===== config.mk =====
export PLATFORM = ihp-sg13g2
export DESIGN_NAME = hook_renderer
export DESIGN_NICKNAME = d
export VERILOG_FILES = /design/src/rtl/hook_renderer.sv
export SDC_FILE = /design/constraint.sdc
export NUM_CORES = 1
export LEC_CHECK = 0
export ABC_AREA = 1
export BUFFER_PORTS_ARGS = -buffer_cell sg13g2_buf_2
export CAP_MARGIN = 15
export CORE_ASPECT_RATIO = 1.1
export CORE_MARGIN = 25
export CORE_UTILIZATION = 25
export CTS_CLUSTER_SIZE = 5
export DETAILED_ROUTE_END_ITERATION = 10
export GPL_TIMING_DRIVEN = 0
export PLACE_DENSITY = 0.42
export SYNTH_ARGS = -nofsm -noshare
export SYNTH_HDL_FRONTEND = slang
export SYNTH_SLANG_ARGS = --single-unit
export TNS_END_PERCENT = 50

===== constraint.sdc =====
create_clock -name clk -period 4.3 [get_ports clk]
set_clock_uncertainty 0.15 [all_clocks]
set_input_delay 0.645 -clock clk [delete_from_list [all_inputs] [get_ports clk]]
set_output_delay 0.645 -clock clk [all_outputs]
set_load 0.03 [all_outputs]

===== src/rtl/hook_renderer.sv =====
// hook_renderer
// Draws NUM_HOOKS fishing hooks and their animated lines over the VGA raster.
// Hook positions arrive in 0.1 px units and are latched once per frame, so
// every frame is drawn with one consistent set of positions and line states.
//
// Ports:
//   clk, rst          pixel clock, synchronous active-high reset
//   valid             active-video qualifier for h_cnt / v_cnt
//   h_cnt, v_cnt      current pixel column / row
//   frame_start       one-cycle pulse at start of vertical blanking
//   h_position        per-channel hook x (14 bits each, 0.1 px units)
//   v_position        per-channel hook y (14 bits each, 0.1 px units)
//   cast, cut         per-channel level requests
//   cut_v             per-channel row at which the line is cut (10 bits each)
//   vga               registered pixel colour (2 cycles after h_cnt/v_cnt)
//   background        1 = no sprite on this pixel
//   pix_valid         valid aligned with vga
//   line_state        per-channel line FSM state (2 bits each)
//
// Line FSM states:
//   state | meaning
//   IDLE  | no line drawn, waiting for cast
//   CAST  | line drawn from LINE_TOP down to the hook
//   CUT   | line drawn down to line_end, shortened each frame
module hook_renderer #(
    parameter int          NUM_HOOKS    = 2,
    parameter int          LINE_X0      = 279,
    parameter int          LINE_PITCH   = 40,
    parameter int          LINE_TOP     = 62,
    parameter int          RETRACT_STEP = 4,
    parameter logic [11:0] HOOK_COLOR   = 12'hfff,
    parameter logic [11:0] LINE_COLOR   = 12'h000
) (
    input  logic                      clk,
    input  logic                      rst,
    input  logic                      valid,
    input  logic [9:0]                h_cnt,
    input  logic [9:0]                v_cnt,
    input  logic                      frame_start,
    input  logic [14*NUM_HOOKS-1:0]   h_position,
    input  logic [14*NUM_HOOKS-1:0]   v_position,
    input  logic [NUM_HOOKS-1:0]      cast,
    input  logic [NUM_HOOKS-1:0]      cut,
    input  logic [10*NUM_HOOKS-1:0]   cut_v,
    output logic [11:0]               vga,
    output logic                      background,
    output logic                      pix_valid,
    output logic [2*NUM_HOOKS-1:0]    line_state
);

    localparam int          NH        = NUM_HOOKS;
    localparam logic [9:0]  TOP       = 10'(LINE_TOP);
    localparam logic [9:0]  STEP      = 10'(RETRACT_STEP);
    localparam logic [9:0]  CUT_FLOOR = 10'(LINE_TOP + RETRACT_STEP);

    typedef enum logic [1:0] {
        ST_IDLE = 2'd0,
        ST_CAST = 2'd1,
        ST_CUT  = 2'd2
    } line_st_t;

    line_st_t   st       [NH];
    logic [9:0] px       [NH];
    logic [9:0] py       [NH];
    logic [9:0] line_end [NH];
    logic [9:0] px_next  [NH];
    logic [9:0] py_next  [NH];

    logic [NH-1:0] line_hit_c;
    logic [NH-1:0] hook_hit_c;
    logic [NH-1:0] line_hit_q;
    logic [NH-1:0] hook_hit_q;
    logic          valid_q;

    logic [11:0]   vga_c;
    logic          bg_c;

    // Truncating divide by 10; anything beyond the 10-bit pixel range pins
    // to 1023 rather than wrapping back onto the visible screen.
    function automatic logic [9:0] div10_clamp(input logic [13:0] pos);
        logic [13:0] q;
        q = pos / 14'd10;
        if (q > 14'd1023) return 10'd1023;
        return q[9:0];
    endfunction

    // Hook sprite: a triangular barb anchored at (px, py). Offsets are taken
    // as signed so pixels left of / above the anchor never alias into range.
    function automatic logic hook_pixel(input logic [9:0] h, input logic [9:0] v,
                                        input logic [9:0] x, input logic [9:0] y);
        logic signed [10:0] dx;
        logic signed [10:0] dy;
        logic               hit;
        dx  = $signed({1'b0, h}) - $signed({1'b0, x});
        dy  = $signed({1'b0, v}) - $signed({1'b0, y});
        hit = 1'b0;
        if (dx >= 11'sd0 && dx <= 11'sd6 && dy >= dx) begin
            case (dx[2:0])
                3'd0:         hit = (dy <= 11'sd9);
                3'd1, 3'd2:   hit = (dy <= 11'sd8);
                3'd3, 3'd4:   hit = (dy <= 11'sd7);
                3'd5, 3'd6:   hit = (dy <= 11'sd6);
                default:      hit = 1'b0;
            endcase
        end
        return hit;
    endfunction

    always_comb begin
        for (int i = 0; i < NH; i++) begin
            px_next[i] = div10_clamp(h_position[14*i +: 14]);
            py_next[i] = div10_clamp(v_position[14*i +: 14]);
        end
    end

    // Shadow latch and line FSMs: everything here moves only on frame_start.
    always_ff @(posedge clk) begin
        if (rst) begin
            for (int i = 0; i < NH; i++) begin
                st[i]       <= ST_IDLE;
                px[i]       <= '0;
                py[i]       <= '0;
                line_end[i] <= '0;
            end
        end else if (frame_start) begin
            for (int i = 0; i < NH; i++) begin
                px[i] <= px_next[i];
                py[i] <= py_next[i];
                case (st[i])
                    ST_IDLE: begin
                        if (cast[i]) st[i] <= ST_CAST;
                    end
                    ST_CAST: begin
                        if (cut[i]) begin
                            st[i] <= ST_CUT;
                            // Cut point cannot lie below the hook being latched now.
                            line_end[i] <= (cut_v[10*i +: 10] < py_next[i]) ?
                                           cut_v[10*i +: 10] : py_next[i];
                        end else if (!cast[i]) begin
                            st[i] <= ST_IDLE;
                        end
                    end
                    ST_CUT: begin
                        if (line_end[i] <= CUT_FLOOR) st[i] <= ST_IDLE;
                        else                          line_end[i] <= line_end[i] - STEP;
                    end
                    default: st[i] <= ST_IDLE;
                endcase
            end
        end
    end

    always_comb begin
        line_state = '0;
        for (int i = 0; i < NH; i++) line_state[2*i +: 2] = st[i];
    end

    // Stage 1: per-channel hit detection.
    always_comb begin
        line_hit_c = '0;
        hook_hit_c = '0;
        for (int i = 0; i < NH; i++) begin
            logic [9:0] row_end;
            logic       drawn;
            row_end = (st[i] == ST_CAST) ? py[i] : line_end[i];
            drawn   = (st[i] == ST_CAST) || (st[i] == ST_CUT);
            line_hit_c[i] = valid && drawn &&
                            (h_cnt == 10'(LINE_X0 + i*LINE_PITCH)) &&
                            (v_cnt >= TOP) && (v_cnt <= row_end);
            hook_hit_c[i] = valid && hook_pixel(h_cnt, v_cnt, px[i], py[i]);
        end
    end

    always_ff @(posedge clk) begin
        if (rst) begin
            line_hit_q <= '0;
            hook_hit_q <= '0;
            valid_q    <= 1'b0;
        end else begin
            line_hit_q <= line_hit_c;
            hook_hit_q <= hook_hit_c;
            valid_q    <= valid;
        end
    end

    // Stage 2: lowest channel wins; scanning downward lets it overwrite last.
    always_comb begin
        vga_c = 12'h000;
        bg_c  = 1'b1;
        for (int i = NH-1; i >= 0; i--) begin
            if (line_hit_q[i] || hook_hit_q[i]) begin
                bg_c  = 1'b0;
                vga_c = line_hit_q[i] ? LINE_COLOR : HOOK_COLOR;
            end
        end
        if (!valid_q) begin
            vga_c = 12'h000;
            bg_c  = 1'b1;
        end
    end

    always_ff @(posedge clk) begin
        if (rst) begin
            vga        <= 12'h000;
            background <= 1'b1;
            pix_valid  <= 1'b0;
        end else begin
            vga        <= vga_c;
            background <= bg_c;
            pix_valid  <= valid_q;
        end
    end

endmodule


==> report_table.html, run 1 <==
<table>
<tr><th>Metric</th><th>Value</th></tr>
<tr><th colspan="2">Finish</th></tr>
<tr><td>FF+latch area</td><td>3530 µm²</td></tr>
<tr><td>Utilization of the core after routing</td><td>31.2%</td></tr>
<tr><td>Final antenna diode count</td><td>0</td></tr>
<tr><td>Layout Cells excl Fill</td><td>1695</td></tr>
<tr><td>Net total in the final layout</td><td>1793</td></tr>
<tr><td>Fillcell total</td><td>4176</td></tr>
<tr><td>Fraction of final layout cells sized beyond drive strength 1</td><td>19.2%</td></tr>
<tr><td>Combined area of the multi-input logic cells</td><td>9950 µm²</td></tr>
<tr><td>Synthesis-to-layout area growth</td><td>23.3%</td></tr>
<tr><th colspan="2">Routing</th></tr>
<tr><td>Vias/cell</td><td>5.34</td></tr>
<tr><td>Number of DRC violations after detailed routing</td><td>0</td></tr>
<tr><td>Residual antenna-violating net count after detailed routing</td><td>0</td></tr>
<tr><td>Detailed-route wire length per cell</td><td>22.9 µm</td></tr>
<tr><td>DRC violation total after the first TritonRoute iteration</td><td>285</td></tr>
<tr><td>Post-Route WL</td><td>38800 µm</td></tr>
<tr><td>Length of the first detailed-routing pass in iterations</td><td>4</td></tr>
<tr><td>Vias after detailed routing</td><td>9045</td></tr>
<tr><th colspan="2">STA</th></tr>
<tr><td>Pins Over Slew Limit</td><td>0</td></tr>
<tr><td>Total of endpoints with negative setup slack in the final report</td><td>0</td></tr>
<tr><td>Worst Tran Pin Value</td><td>340 ps</td></tr>
<tr><td>Number of hold-slack violations in the final timing report</td><td>0</td></tr>
<tr><td>Max-Slew Margin vs Limit</td><td>86.4%</td></tr>
<tr><td>Period Utilization, post-route</td><td>94.3%</td></tr>
<tr><td>Pins over their fanout limit</td><td>1</td></tr>
<tr><td>Minimum clock period after layout</td><td>4060 ps</td></tr>
<tr><td>Unrepaired setup endpoints after global routing</td><td>yes</td></tr>
<tr><td>Fmax</td><td>0.247 GHz</td></tr>
<tr><th colspan="2">Setup path</th></tr>
<tr><td>Required @ worst endpoint</td><td>4330 ps</td></tr>
<tr><td>Startpoint types</td><td>primary input</td></tr>
<tr><td>End point of the critical path</td><td>px[0][0]$_SDFFCE_PN0P_</td></tr>
<tr><td>Worst Setup End Kind</td><td>flip-flop</td></tr>
<tr><td>Source of the critical timing path</td><td>h_position[11]</td></tr>
<tr><td>Crit path arrival time</td><td>4090 ps</td></tr>
<tr><td>Launch point of the worst reg-to-reg path</td><td>st[0][0]$_SDFFCE_PP0P_</td></tr>
<tr><td>Number of cells traversed by the worst register-to-register path</td><td>14</td></tr>
<tr><td>Critical Path Most Common Cell</td><td>nand2_2</td></tr>
<tr><td>Category of the most critical setup path</td><td>primary input to flip-flop</td></tr>
<tr><td>R2r setup slk</td><td>2030 ps</td></tr>
<tr><td>Cell with the largest stage delay on the worst path</td><td>o21ai_1</td></tr>
<tr><td>Family with the most delay on the worst path</td><td>simple AND/OR/NAND/NOR gates</td></tr>
<tr><td>Number of buffers and inverters on the critical path</td><td>8</td></tr>
<tr><td>Delay of the slowest critical-path stage</td><td>170 ps</td></tr>
<tr><td>WP depth</td><td>45</td></tr>
<tr><td>Top fanout value on the critical path</td><td>3</td></tr>
<tr><td>RR Endpoint</td><td>line_end[0][7]$_SDFFCE_PN0P_</td></tr>
<tr><th colspan="2">Global route</th></tr>
<tr><td>Number of antenna violations at the first check in global routing</td><td>0</td></tr>
<tr><td>First-pass GRT wire length</td><td>57700 µm</td></tr>
<tr><td>Grt ovf</td><td>0</td></tr>
<tr><td>Number of global-route vias before repair</td><td>9029</td></tr>
<tr><td>Pin count of the biggest net entering global routing</td><td>17</td></tr>
<tr><td>Overall Global Routing Usage</td><td>5.80%</td></tr>
<tr><th colspan="2">Clock tree</th></tr>
<tr><td>Clock tree from TritonCTS</td><td>done</td></tr>
<tr><td>TritonCTS buffer count</td><td>17</td></tr>
<tr><td>Clock transition at the registers of the reported paths</td><td>30 ps</td></tr>
<tr><td>H-tree levels</td><td>4</td></tr>
<tr><td>Clock sink count</td><td>72</td></tr>
<tr><td>Max Buffers Root-to-Sink</td><td>2</td></tr>
<tr><td>Clock latency at the later pin of the worst-skew pair</td><td>310 ps</td></tr>
<tr><td>Clock Root Buffer</td><td>buf_8</td></tr>
<tr><th colspan="2">Yosys</th></tr>
<tr><td>Number of cells produced by synthesis</td><td>1385</td></tr>
<tr><td>Commonest cells in the synthesized netlist</td><td>nand2_1, inv_1, o21ai_1</td></tr>
<tr><td>Flip-flop and latch count after synthesis</td><td>72</td></tr>
<tr><td>Sequential area share after synthesis</td><td>23.8%</td></tr>
<tr><td>Library cell occupying the most area in the post-synthesis netlist</td><td>dfrbpq_1</td></tr>
<tr><td>Biggest area contributors in the synthesized netlist</td><td>dfrbpq_1, nand2_1, o21ai_1</td></tr>
<tr><td>Yosys warnings</td><td>1</td></tr>
<tr><td>Most used DFF post-synth</td><td>dfrbpq_1</td></tr>
<tr><td>Post-Syn Area</td><td>14800 µm²</td></tr>
<tr><td>Unique masters post-synth</td><td>34</td></tr>
<tr><td>Avg Synthesized Cell Area</td><td>10.7 µm²</td></tr>
<tr><td>Cell with the most instances after synthesis</td><td>nand2_1</td></tr>
<tr><td>Post-synth top area share</td><td>23.8%</td></tr>
<tr><th colspan="2">Floorplan</th></tr>
<tr><td>Std-Cell Core Area</td><td>58700 µm²</td></tr>
<tr><td>IO Pins</td><td>122</td></tr>
<tr><td>Standard-cell row count</td><td>67</td></tr>
<tr><td>Effective utilization at floorplan</td><td>25.3%</td></tr>
<tr><td>Overall die width</td><td>282 µm</td></tr>
<tr><td>Tap cells</td><td>0</td></tr>
<tr><td>Full die area</td><td>86300 µm²</td></tr>
<tr><td>Chip Height</td><td>306 µm</td></tr>
<tr><th colspan="2">Run status</th></tr>
<tr><td>Violations in the final reports</td><td>fanout limit</td></tr>
<tr><td>Result of the run</td><td>complete, but fails checks</td></tr>
<tr><th colspan="2">Placement</th></tr>
<tr><td>Gpl congestion</td><td>0.514</td></tr>
<tr><td>Cell count after placement</td><td>1589</td></tr>
<tr><td>DP HPWL</td><td>32700 µm</td></tr>
<tr><td>Number of I/O port buffers</td><td>110</td></tr>
<tr><th colspan="2">Power and ir drop</th></tr>
<tr><td>Static Leak</td><td>2570 nW</td></tr>
<tr><td>IR Drop Worst-Case VDD</td><td>0.00888 V</td></tr>
<tr><td>Power per standard cell area</td><td>195 nW/µm²</td></tr>
<tr><th colspan="2">Worst hold path</th></tr>
<tr><td>Class of the most critical hold timing path</td><td>flip-flop to flip-flop</td></tr>
<tr><th colspan="2">Job</th></tr>
<tr><td>Max_cap viols</td><td>0</td></tr>
</table>
==> layout make-up <==
| class | instances | area share [%] |
|---|---|---|
| Timing Repair Buffer | 215 | 10.8 |
| Sequential cell | 72 | 19.3 |
| Tie cell | 72 | 2.86 |
| Clock buffer | 17 | 4.10 |
| Multi-Input combinational cell | 1056 | 54.4 |
| Clock inverter | 8 | 0.238 |
| Inverter | 216 | 6.70 |
| Buffer | 39 | 1.66 |
==> worst reg2reg max path, delay by kind of cell, from the launching register on <==
family | cells | stage delay (ps)
buffers and inverters | 8 | 1070
AND/OR/NAND/NOR | 6 | 760
flip-flops | 1 | 170
==> through the flow <==
step / area (µm²) / power, mW / setup slack [ps] / hold WS, ps / setup TNS (ps)
after CTS: 17300 / 3.43 / 9.56 / 108 / 0
after floorplan: 15400 / 2.26 / 343 / 85.5 / 0
after global routing: 18300 / 3.83 / -71.5 / 121 / -371
after global placement: 16400 / 2.56 / -226 / 99.6 / -2510
after detailed placement: 16500 / 2.59 / -495 / 99.5 / -7250
final: 18300 / 3.56 / 244 / 101 / 0
==> metal layers <==
metal,up-vias,global-route usage [%],wire (µm),share of wire (%)
Metal1,5003,-,-,-
Metal4,2,0,527,1.4
Metal5,-,0,4,0.010
Metal3,86,9.56,17100,44
Metal2,3954,14.1,21200,55
==> layout by cell type (no fill, tap or decap), drive strengths merged <==
cell type,count
xnor2,55
and2,8
inv,224
nor2,134
mux2,5
a22oi,20
a221oi,3
tiehi,72
nor2b,23
dfrbpq,72
buf,271
nand2b,51
nand2,346
and3,3
o21ai,140
nor3,24
a21o,6
nor4,7
a21oi,71
or2,9
nand3b,9
nand3,113
nand4,11
xor2,18
==> report_power, final <==
part	switching, mW	total (mW)	internal [mW]
clock network	0.250	0.815	0.562
logic	0.986	1.69	0.700
registers	0.0457	1.06	1.02
total	1.28	3.56	2.28
==> state kept, by name (all words and copies together), names as in the netlist <==
register	cells
line_end	20
px	20
py	20
st	4
hook_hit_q	2
line_hit_q	2
background	1
pix_valid	1
valid_q	1
vga	1
==> worst min path at each step <==
| stage | from | endpoint | slack (ps) | cells after the start |
|---|---|---|---|---|
| finish | line_hit_q[0]$_SDFF_PP0_ | vga[10]$_SDFF_PP0_ | 100 | 1 |
| global route | line_hit_q[0]$_SDFF_PP0_ | vga[10]$_SDFF_PP0_ | 120 | 1 |
| CTS | line_hit_q[0]$_SDFF_PP0_ | vga[10]$_SDFF_PP0_ | 110 | 1 |
| detailed placement | line_hit_q[0]$_SDFF_PP0_ | vga[10]$_SDFF_PP0_ | 100 | 1 |
| global placement | line_hit_q[0]$_SDFF_PP0_ | vga[10]$_SDFF_PP0_ | 100 | 1 |
| floorplan | line_hit_q[0]$_SDFF_PP0_ | vga[10]$_SDFF_PP0_ | 90 | 1 |
==> logic make-up after synthesis <==
kind of cell	count (synthesis)	synth area share, %
DFF	72	23.8
AOI/OAI and AO/OA	240	15.3
other	1	0.0489
muxes	5	0.611
xor gates and xnor gates	73	7.14
buffers and inverters	256	10.4
and+or+nand+nor	738	42.8
==> timing repair <==
| action | in CTS | in global routing |
|---|---|---|
| hold buffers | 0 | 0 |
| endpoints found under the setup margin | 13 | 22 |
| pin swaps | 6 | 64 |
| resized for setup | 4 | 64 |
| setup buffers | 3 | 80 |
Power figures use the tool's default switching activity.
==> run 2, diff against run 1 <==
Settings changed: MAX_ROUTING_LAYER set to Metal4, RECOVER_POWER set to 50.
==> report_table.html, run 2 (synthesis gave the netlist of run 1 again) <==
<table>
<tr><th>Metric</th><th>Value</th></tr>
<tr><th colspan="2">Setup path</th></tr>
<tr><td>Launch point of the worst reg-to-reg path</td><td>st[0][0]$_SDFFCE_PP0P_</td></tr>
<tr><td>Number of buffers and inverters on the critical path</td><td>8 (unchanged)</td></tr>
<tr><td>RR Endpoint</td><td>line_end[0][7]$_SDFFCE_PN0P_</td></tr>
<tr><td>Startpoint types</td><td>primary input</td></tr>
<tr><td>Crit path arrival time</td><td>4070 ps (-20 ps)</td></tr>
<tr><td>Cell with the largest stage delay on the worst path</td><td>o21ai_1</td></tr>
<tr><td>Family with the most delay on the worst path</td><td>simple AND/OR/NAND/NOR gates</td></tr>
<tr><td>Category of the most critical setup path</td><td>primary input to flip-flop</td></tr>
<tr><td>Number of cells traversed by the worst register-to-register path</td><td>14 (unchanged)</td></tr>
<tr><td>R2r setup slk</td><td>2030 ps (about the same)</td></tr>
<tr><td>Critical Path Most Common Cell</td><td>nand2_2</td></tr>
<tr><td>Top fanout value on the critical path</td><td>3 (unchanged)</td></tr>
<tr><td>Source of the critical timing path</td><td>h_position[11]</td></tr>
<tr><td>Delay of the slowest critical-path stage</td><td>170 ps (about the same)</td></tr>
<tr><td>Worst Setup End Kind</td><td>flip-flop</td></tr>
<tr><td>Required @ worst endpoint</td><td>4330 ps (about the same)</td></tr>
<tr><th colspan="2">Placement</th></tr>
<tr><td>Gpl congestion</td><td>0.637 (+24%)</td></tr>
<tr><td>Cell count after placement</td><td>1589 (unchanged)</td></tr>
<tr><td>Number of I/O port buffers</td><td>110 (unchanged)</td></tr>
<tr><td>DP HPWL</td><td>32700 µm (unchanged)</td></tr>
<tr><td>Worst-case setup slack after placement</td><td>-495 ps (unchanged)</td></tr>
<tr><th colspan="2">Power and ir drop</th></tr>
<tr><td>Power per standard cell area</td><td>195 nW/µm² (about the same)</td></tr>
<tr><td>Static Leak</td><td>2570 nW (about the same)</td></tr>
<tr><td>IR Drop Worst-Case VDD</td><td>0.00873 V (-1.6%)</td></tr>
<tr><th colspan="2">Routing</th></tr>
<tr><td>Sum of Metal3 wire segment lengths after detailed routing</td><td>17100 µm (about the same)</td></tr>
<tr><td>Detailed-route wire length per cell</td><td>22.8 µm (-0.15%)</td></tr>
<tr><td>DRC violation total after the first TritonRoute iteration</td><td>293 (+2.8%)</td></tr>
<tr><td>Length of the first detailed-routing pass in iterations</td><td>4 (unchanged)</td></tr>
<tr><td>Detailed-routing wirelength on Metal2</td><td>21200 µm (about the same)</td></tr>
<tr><td>Metal4 Wirelength</td><td>469 µm (-11%)</td></tr>
<tr><td>Residual antenna-violating net count after detailed routing</td><td>0 (unchanged)</td></tr>
<tr><td>Post-Route WL</td><td>38700 µm (-0.15%)</td></tr>
<tr><td>Top routing layer in use</td><td>Metal4</td></tr>
<tr><td>Vias after detailed routing</td><td>9028 (-0.19%)</td></tr>
<tr><td>Vias/cell</td><td>5.33 (-0.19%)</td></tr>
<tr><td>Number of DRC violations after detailed routing</td><td>0 (unchanged)</td></tr>
<tr><th colspan="2">Global route</th></tr>
<tr><td>Overall Global Routing Usage</td><td>8.03% (+2.2 points)</td></tr>
<tr><td>Pin count of the biggest net entering global routing</td><td>17 (unchanged)</td></tr>
<tr><td>Number of global-route vias before repair</td><td>9077 (+0.53%)</td></tr>
<tr><td>Number of antenna violations at the first check in global routing</td><td>0 (unchanged)</td></tr>
<tr><td>First-pass GRT wire length</td><td>57700 µm (about the same)</td></tr>
<tr><td>Grt ovf</td><td>0 (unchanged)</td></tr>
<tr><th colspan="2">STA</th></tr>
<tr><td>Fmax</td><td>0.248 GHz (+0.51%)</td></tr>
<tr><td>Worst-case hold slack</td><td>102 ps (+0.386 ps)</td></tr>
<tr><td>Period Utilization, post-route</td><td>93.8% (-0.48 points)</td></tr>
<tr><td>Minimum clock period after layout</td><td>4040 ps (-20.7 ps)</td></tr>
<tr><td>Final setup slack of the worst path</td><td>265 ps (+20.7 ps)</td></tr>
<tr><td>Fin Setup TNS</td><td>0 ps (unchanged)</td></tr>
<tr><td>Max-Slew Margin vs Limit</td><td>85.8% (-0.63 points)</td></tr>
<tr><td>Total of endpoints with negative setup slack in the final report</td><td>0 (unchanged)</td></tr>
<tr><td>Pins Over Slew Limit</td><td>0 (unchanged)</td></tr>
<tr><td>Pins over their fanout limit</td><td>1 (unchanged)</td></tr>
<tr><td>Number of hold-slack violations in the final timing report</td><td>0 (unchanged)</td></tr>
<tr><td>Worst Tran Pin Value</td><td>356 ps (+15.9 ps)</td></tr>
<tr><td>Unrepaired setup endpoints after global routing</td><td>yes</td></tr>
<tr><th colspan="2">Finish</th></tr>
<tr><td>Layout Cells excl Fill</td><td>1695 (unchanged)</td></tr>
<tr><td>Synthesis-to-layout area growth</td><td>23.0%</td></tr>
<tr><td>Net total in the final layout</td><td>1793 (unchanged)</td></tr>
<tr><td>Fillcell total</td><td>4183 (+0.17%)</td></tr>
<tr><td>Utilization of the core after routing</td><td>31.1% (-0.059 points)</td></tr>
<tr><td>Fraction of final layout cells sized beyond drive strength 1</td><td>18.1% (-1.1 points)</td></tr>
<tr><td>Most common cell after layout, fill and taps aside</td><td>nand2_1</td></tr>
<tr><td>Top Registers</td><td>line_end x20, px x20, py x20</td></tr>
<tr><td>Top library cells by usage in the layout, fill and taps aside</td><td>nand2_1, inv_1, buf_1</td></tr>
<tr><td>Final antenna diode count</td><td>0 (unchanged)</td></tr>
<tr><th colspan="2">Clock tree</th></tr>
<tr><td>Hold bufs inserted after CTS</td><td>0 (unchanged)</td></tr>
<tr><td>Clock Root Buffer</td><td>buf_8</td></tr>
<tr><td>Clock tree from TritonCTS</td><td>done</td></tr>
<tr><td>Clock transition at the registers of the reported paths</td><td>30 ps (about the same)</td></tr>
<tr><td>Clock sink count</td><td>72 (unchanged)</td></tr>
<tr><td>Max Buffers Root-to-Sink</td><td>2 (unchanged)</td></tr>
<tr><td>Clock latency at the later pin of the worst-skew pair</td><td>300 ps (about the same)</td></tr>
<tr><td>H-tree levels</td><td>4 (unchanged)</td></tr>
<tr><td>TritonCTS buffer count</td><td>17 (unchanged)</td></tr>
<tr><th colspan="2">Job</th></tr>
<tr><td>Max_cap viols</td><td>0 (unchanged)</td></tr>
<tr><th colspan="2">Floorplan</th></tr>
<tr><td>Chip Height</td><td>306 µm (unchanged)</td></tr>
<tr><td>Full die area</td><td>86300 µm² (unchanged)</td></tr>
<tr><td>Standard-cell row count</td><td>67 (unchanged)</td></tr>
<tr><td>Std-Cell Core Area</td><td>58700 µm² (unchanged)</td></tr>
<tr><td>IO Pins</td><td>122 (unchanged)</td></tr>
<tr><td>Overall die width</td><td>282 µm (unchanged)</td></tr>
<tr><td>Effective utilization at floorplan</td><td>25.3% (unchanged)</td></tr>
<tr><td>Tap cells</td><td>0 (unchanged)</td></tr>
<tr><th colspan="2">Run status</th></tr>
<tr><td>Violations in the final reports</td><td>fanout limit</td></tr>
<tr><td>Result of the run</td><td>complete, but fails checks</td></tr>
<tr><th colspan="2">Worst hold path</th></tr>
<tr><td>Class of the most critical hold timing path</td><td>flip-flop to flip-flop</td></tr>
<tr><td>Endpoint of the worst hold path</td><td>vga[10]$_SDFF_PP0_</td></tr>
<tr><td>Hold_sp</td><td>line_hit_q[0]$_SDFF_PP0_</td></tr>
<tr><td>Number of stages on the worst hold path</td><td>1 (unchanged)</td></tr>
</table>
-- run 2: cell types whose count changed in the layout (fill, tap and decap cells not counted) --
cell | before | now
buf_1 | 133 | 152
buf_2 | 113 | 94
-- run 2: worst max path at each step --
stage                                   end  slack (ps)  cells past startpoint
3_5_place_dp       line_end[1][5]$_DFFE_PP_        -490                     48
4_1_cts        line_end[0][5]$_SDFFCE_PN0P_          10                     50
6_report             px[0][0]$_SDFFCE_PN0P_         260                     45
2_1_floorplan       px[0][10]$_SDFFCE_PN0P_         340                     43
3_3_place_gp        px[0][10]$_SDFFCE_PN0P_        -230                     44
5_1_grt              px[0][0]$_SDFFCE_PN0P_         -70                     46
-- run 2: layout make-up --
type	count	area, µm²	share of cell area [%]
Clock inverter	8	43.5	0.238
Multi-Input combinational cell	1056	9950	54.5
Sequential cell	72	3530	19.3
Clock buffer	17	749	4.10
Timing Repair Buffer	215	1940	10.6
Inverter	216	1230	6.72
Buffer	39	303	1.66
Tie cell	72	523	2.86
-- run 2: routing by layer --
metal	up-vias	track usage (%)
Metal1	5005	-
Metal2	3949	14.2
Metal3	74	9.52
Metal4	0	0
Metal5	-	-
-- run 2: power by group --
| group | switching (mW) | internal [mW] |
|---|---|---|
| Clock | 0.249 | 0.562 |
| Sequential | 0.0456 | 1.02 |
| Combinational | 0.982 | 0.700 |
| Total | 1.28 | 2.28 |
-- run 2: metrics by stage --
| step | cell area, µm² | power, mW |
|---|---|---|
| 3_5_place_dp | 16500 | 2.59 |
| 6_report | 18300 | 3.56 |
| 5_1_grt | 18300 | 3.83 |
| 2_1_floorplan | 15400 | 2.26 |
| 3_3_place_gp | 16400 | 2.56 |
| 4_1_cts | 17300 | 3.43 |
-- run 2: timing repair --
item                                    in CTS  in global routing
pin swaps                                    6                 64
setup buffers                                3                 80
endpoints found under the setup margin      13                 22
gates resized for setup                      4                 64
==> run 3, diff against run 2 <==
Settings changed: REMOVE_ABC_BUFFERS set to 1.
==> report_table.html, run 3 (synthesis gave the netlist of run 1 again) <==
<table>
<tr><th>Metric</th><th>Value</th></tr>
<tr><th colspan="2">Run status</th></tr>
<tr><td>Result of the run</td><td>complete, but fails checks</td></tr>
<tr><td>Violations in the final reports</td><td>fanout limit</td></tr>
<tr><th colspan="2">Floorplan</th></tr>
<tr><td>Effective utilization at floorplan</td><td>25.3% (unchanged)</td></tr>
<tr><td>Tap cells</td><td>0 (unchanged)</td></tr>
<tr><td>Full die area</td><td>86300 µm² (unchanged)</td></tr>
<tr><td>Standard-cell row count</td><td>67 (unchanged)</td></tr>
<tr><td>Overall die width</td><td>282 µm (unchanged)</td></tr>
<tr><td>IO Pins</td><td>122 (unchanged)</td></tr>
<tr><td>Chip Height</td><td>306 µm (unchanged)</td></tr>
<tr><td>Std-Cell Core Area</td><td>58700 µm² (unchanged)</td></tr>
<tr><th colspan="2">Finish</th></tr>
<tr><td>Final antenna diode count</td><td>0 (unchanged)</td></tr>
<tr><td>Most common cell after layout, fill and taps aside</td><td>nand2_1</td></tr>
<tr><td>Net total in the final layout</td><td>1777 (-0.89%)</td></tr>
<tr><td>Fraction of final layout cells sized beyond drive strength 1</td><td>17.5% (-0.54 points)</td></tr>
<tr><td>Top library cells by usage in the layout, fill and taps aside</td><td>nand2_1, inv_1, o21ai_1</td></tr>
<tr><td>Synthesis-to-layout area growth</td><td>21.1%</td></tr>
<tr><td>Fillcell total</td><td>4192 (+0.22%)</td></tr>
<tr><td>Top Registers</td><td>line_end x20, px x20, py x20</td></tr>
<tr><td>Final Instance Area</td><td>18000 µm² (-1.5%)</td></tr>
<tr><td>Layout Cells excl Fill</td><td>1679 (-0.94%)</td></tr>
<tr><th colspan="2">Routing</th></tr>
<tr><td>Detailed-route wire length per cell</td><td>22.5 µm (-1.3%)</td></tr>
<tr><td>Vias after detailed routing</td><td>8989 (-0.43%)</td></tr>
<tr><td>Length of the first detailed-routing pass in iterations</td><td>4 (unchanged)</td></tr>
<tr><td>Vias/cell</td><td>5.35 (+0.52%)</td></tr>
<tr><td>Residual antenna-violating net count after detailed routing</td><td>0 (unchanged)</td></tr>
<tr><td>Post-Route WL</td><td>37900 µm (-2.2%)</td></tr>
<tr><td>Number of DRC violations after detailed routing</td><td>0 (unchanged)</td></tr>
<tr><td>DRC violation total after the first TritonRoute iteration</td><td>303 (+3.4%)</td></tr>
<tr><th colspan="2">Global route</th></tr>
<tr><td>Number of antenna violations at the first check in global routing</td><td>1 (+1)</td></tr>
<tr><td>First-pass GRT wire length</td><td>55900 µm (-3.2%)</td></tr>
<tr><td>Grt ovf</td><td>0 (unchanged)</td></tr>
<tr><td>Number of global-route vias before repair</td><td>8750 (-3.6%)</td></tr>
<tr><td>Pin count of the biggest net entering global routing</td><td>17 (unchanged)</td></tr>
<tr><td>Overall Global Routing Usage</td><td>7.75% (-0.28 points)</td></tr>
<tr><th colspan="2">Clock tree</th></tr>
<tr><td>Clock sink count</td><td>72 (unchanged)</td></tr>
<tr><td>Hold bufs inserted after CTS</td><td>0 (unchanged)</td></tr>
<tr><td>TritonCTS buffer count</td><td>17 (unchanged)</td></tr>
<tr><td>Clock tree from TritonCTS</td><td>done</td></tr>
<tr><td>Clock Root Buffer</td><td>buf_8</td></tr>
<tr><td>Clock latency at the later pin of the worst-skew pair</td><td>320 ps (+20 ps)</td></tr>
<tr><td>Max Buffers Root-to-Sink</td><td>2 (unchanged)</td></tr>
<tr><td>Clock transition at the registers of the reported paths</td><td>30 ps (about the same)</td></tr>
<tr><td>H-tree levels</td><td>4 (unchanged)</td></tr>
<tr><th colspan="2">Setup path</th></tr>
<tr><td>Delay of the slowest critical-path stage</td><td>150 ps (-20 ps)</td></tr>
<tr><td>Startpoint types</td><td>primary input</td></tr>
<tr><td>Crit path arrival time</td><td>4160 ps (+90 ps)</td></tr>
<tr><td>Family with the most delay on the worst path</td><td>simple AND/OR/NAND/NOR gates</td></tr>
<tr><td>Required @ worst endpoint</td><td>4350 ps (+20 ps)</td></tr>
<tr><td>Cell with the largest stage delay on the worst path</td><td>xnor2_1</td></tr>
<tr><td>Top fanout value on the critical path</td><td>4 (+1)</td></tr>
<tr><td>Number of buffers and inverters on the critical path</td><td>9 (+1)</td></tr>
<tr><td>Critical Path Most Common Cell</td><td>nand2_2</td></tr>
<tr><td>Worst Setup End Kind</td><td>flip-flop</td></tr>
<tr><td>Category of the most critical setup path</td><td>primary input to flip-flop</td></tr>
<tr><th colspan="2">STA</th></tr>
<tr><td>Fin Setup TNS</td><td>0 ps (unchanged)</td></tr>
<tr><td>Fmax</td><td>0.243 GHz (-1.9%)</td></tr>
<tr><td>Pins over their fanout limit</td><td>1 (unchanged)</td></tr>
<tr><td>Unrepaired setup endpoints after global routing</td><td>yes</td></tr>
<tr><td>Period Utilization, post-route</td><td>95.7% (+1.8 points)</td></tr>
<tr><td>Minimum clock period after layout</td><td>4110 ps (+79.2 ps)</td></tr>
<tr><td>Number of hold-slack violations in the final timing report</td><td>0 (unchanged)</td></tr>
<tr><td>Worst Tran Pin Value</td><td>372 ps (+15.3 ps)</td></tr>
<tr><td>Worst-case hold slack</td><td>116 ps (+14.2 ps)</td></tr>
<tr><td>Pins Over Slew Limit</td><td>0 (unchanged)</td></tr>
<tr><td>Total of endpoints with negative setup slack in the final report</td><td>0 (unchanged)</td></tr>
<tr><td>Max-Slew Margin vs Limit</td><td>85.2% (-0.61 points)</td></tr>
<tr><th colspan="2">Job</th></tr>
<tr><td>Max_cap viols</td><td>0 (unchanged)</td></tr>
<tr><th colspan="2">Power and ir drop</th></tr>
<tr><td>Switching component of the power</td><td>1.29 mW (+0.80%)</td></tr>
<tr><td>Static Leak</td><td>2590 nW (+0.68%)</td></tr>
<tr><td>Clock network power share</td><td>23.2% (+0.3 points)</td></tr>
<tr><td>Portion of total power attributed to combinational logic</td><td>46.9% (-0.4 points)</td></tr>
<tr><td>Overall power</td><td>3.55 mW (-0.33%)</td></tr>
<tr><td>Share of power burned in registers</td><td>29.9% (about the same)</td></tr>
<tr><td>IR Drop Worst-Case VDD</td><td>0.0107 V (+22%)</td></tr>
<tr><td>Internal power</td><td>2.26 mW (-0.96%)</td></tr>
<tr><td>Power per standard cell area</td><td>197 nW/µm² (+1.2%)</td></tr>
<tr><td>Net switching fraction of the power</td><td>36.3% (+0.40 points)</td></tr>
<tr><th colspan="2">Worst hold path</th></tr>
<tr><td>Class of the most critical hold timing path</td><td>flip-flop to flip-flop</td></tr>
<tr><th colspan="2">Placement</th></tr>
<tr><td>Number of I/O port buffers</td><td>117 (+6.4%)</td></tr>
<tr><td>Post-place instance area</td><td>16300 µm² (-1.3%)</td></tr>
<tr><td>Gpl congestion</td><td>0.624 (-2.0%)</td></tr>
<tr><td>DP HPWL</td><td>32000 µm (-1.9%)</td></tr>
<tr><td>Cell count after placement</td><td>1563 (-1.6%)</td></tr>
</table>
run 3: cell types whose count changed in the layout (fill, tap and decap cells not counted), moves of 2 or more:
cell,previous run,this run
buf_16,21,17
nand2_1,221,226
buf_2,94,98
nor2_1,116,121
a21oi_2,11,9
buf_1,152,134
nor2_2,18,13
nand2_2,125,120
a21oi_1,60,62
buf_8,3,5
run 3: repair_timing:
action / 4_1_cts / 5_1_grt
setup endpoints to repair: 15 / 22
gates resized for setup: 2 / 48
gates cloned: 0 / 0
setup buffers: 2 / 88
pin swaps: 1 / 64
run 3: path summary, 6_finish.rpt:
path / from / endpoint / slack, ps / cells after the start
worst max-delay path: h_position[25] / px[0][10]$_SDFFCE_PN0P_ / 190 / 46
worst min register to register: line_hit_q[0]$_SDFF_PP0_ / vga[10]$_SDFF_PP0_ / 120 / 1
worst min-delay path: line_hit_q[0]$_SDFF_PP0_ / vga[10]$_SDFF_PP0_ / 120 / 1
worst max register to register: st[0][0]$_SDFFCE_PP0P_ / line_hit_q[0]$_SDFF_PP0_ / 1970 / 14
run 3: power by group through the flow:
stage	logic, mW	registers (mW)	clock network [mW]
after CTS	1.52	1.06	0.839
after floorplan	1.19	1.05	0
after global placement	1.49	1.07	0
after detailed placement	1.51	1.07	0
after global routing	1.88	1.07	0.873
final	1.66	1.06	0.823
run 3: area by class of cell:
class	count	area, µm²	area share (%)
Clock buffer	17	749	4.17
Clock inverter	8	43.5	0.242
Inverter	216	1220	6.81
Multi-Input combinational cell	1056	9900	55.0
Sequential cell	72	3530	19.6
Tie cell	72	523	2.91
Timing Repair Buffer	238	2020	11.2
run 3: layer usage:
metal | share of wire, % | routed length, µm | GRT usage, %
Metal2 | 54 | 20500 | 13.6
Metal3 | 44 | 16700 | 9.19
Metal4 | 1.8 | 670 | 0.0792
Metal5 | 0 | 0 | -
run 3: through the flow:
step | worst slack (ps) | utilization (%)
final | 186 | 30.6
after global routing | -123 | 30.6
after CTS | -1.70 | 29.2
after detailed placement | -453 | 27.8
after global placement | -532 | 27.4
after floorplan | 320 | -
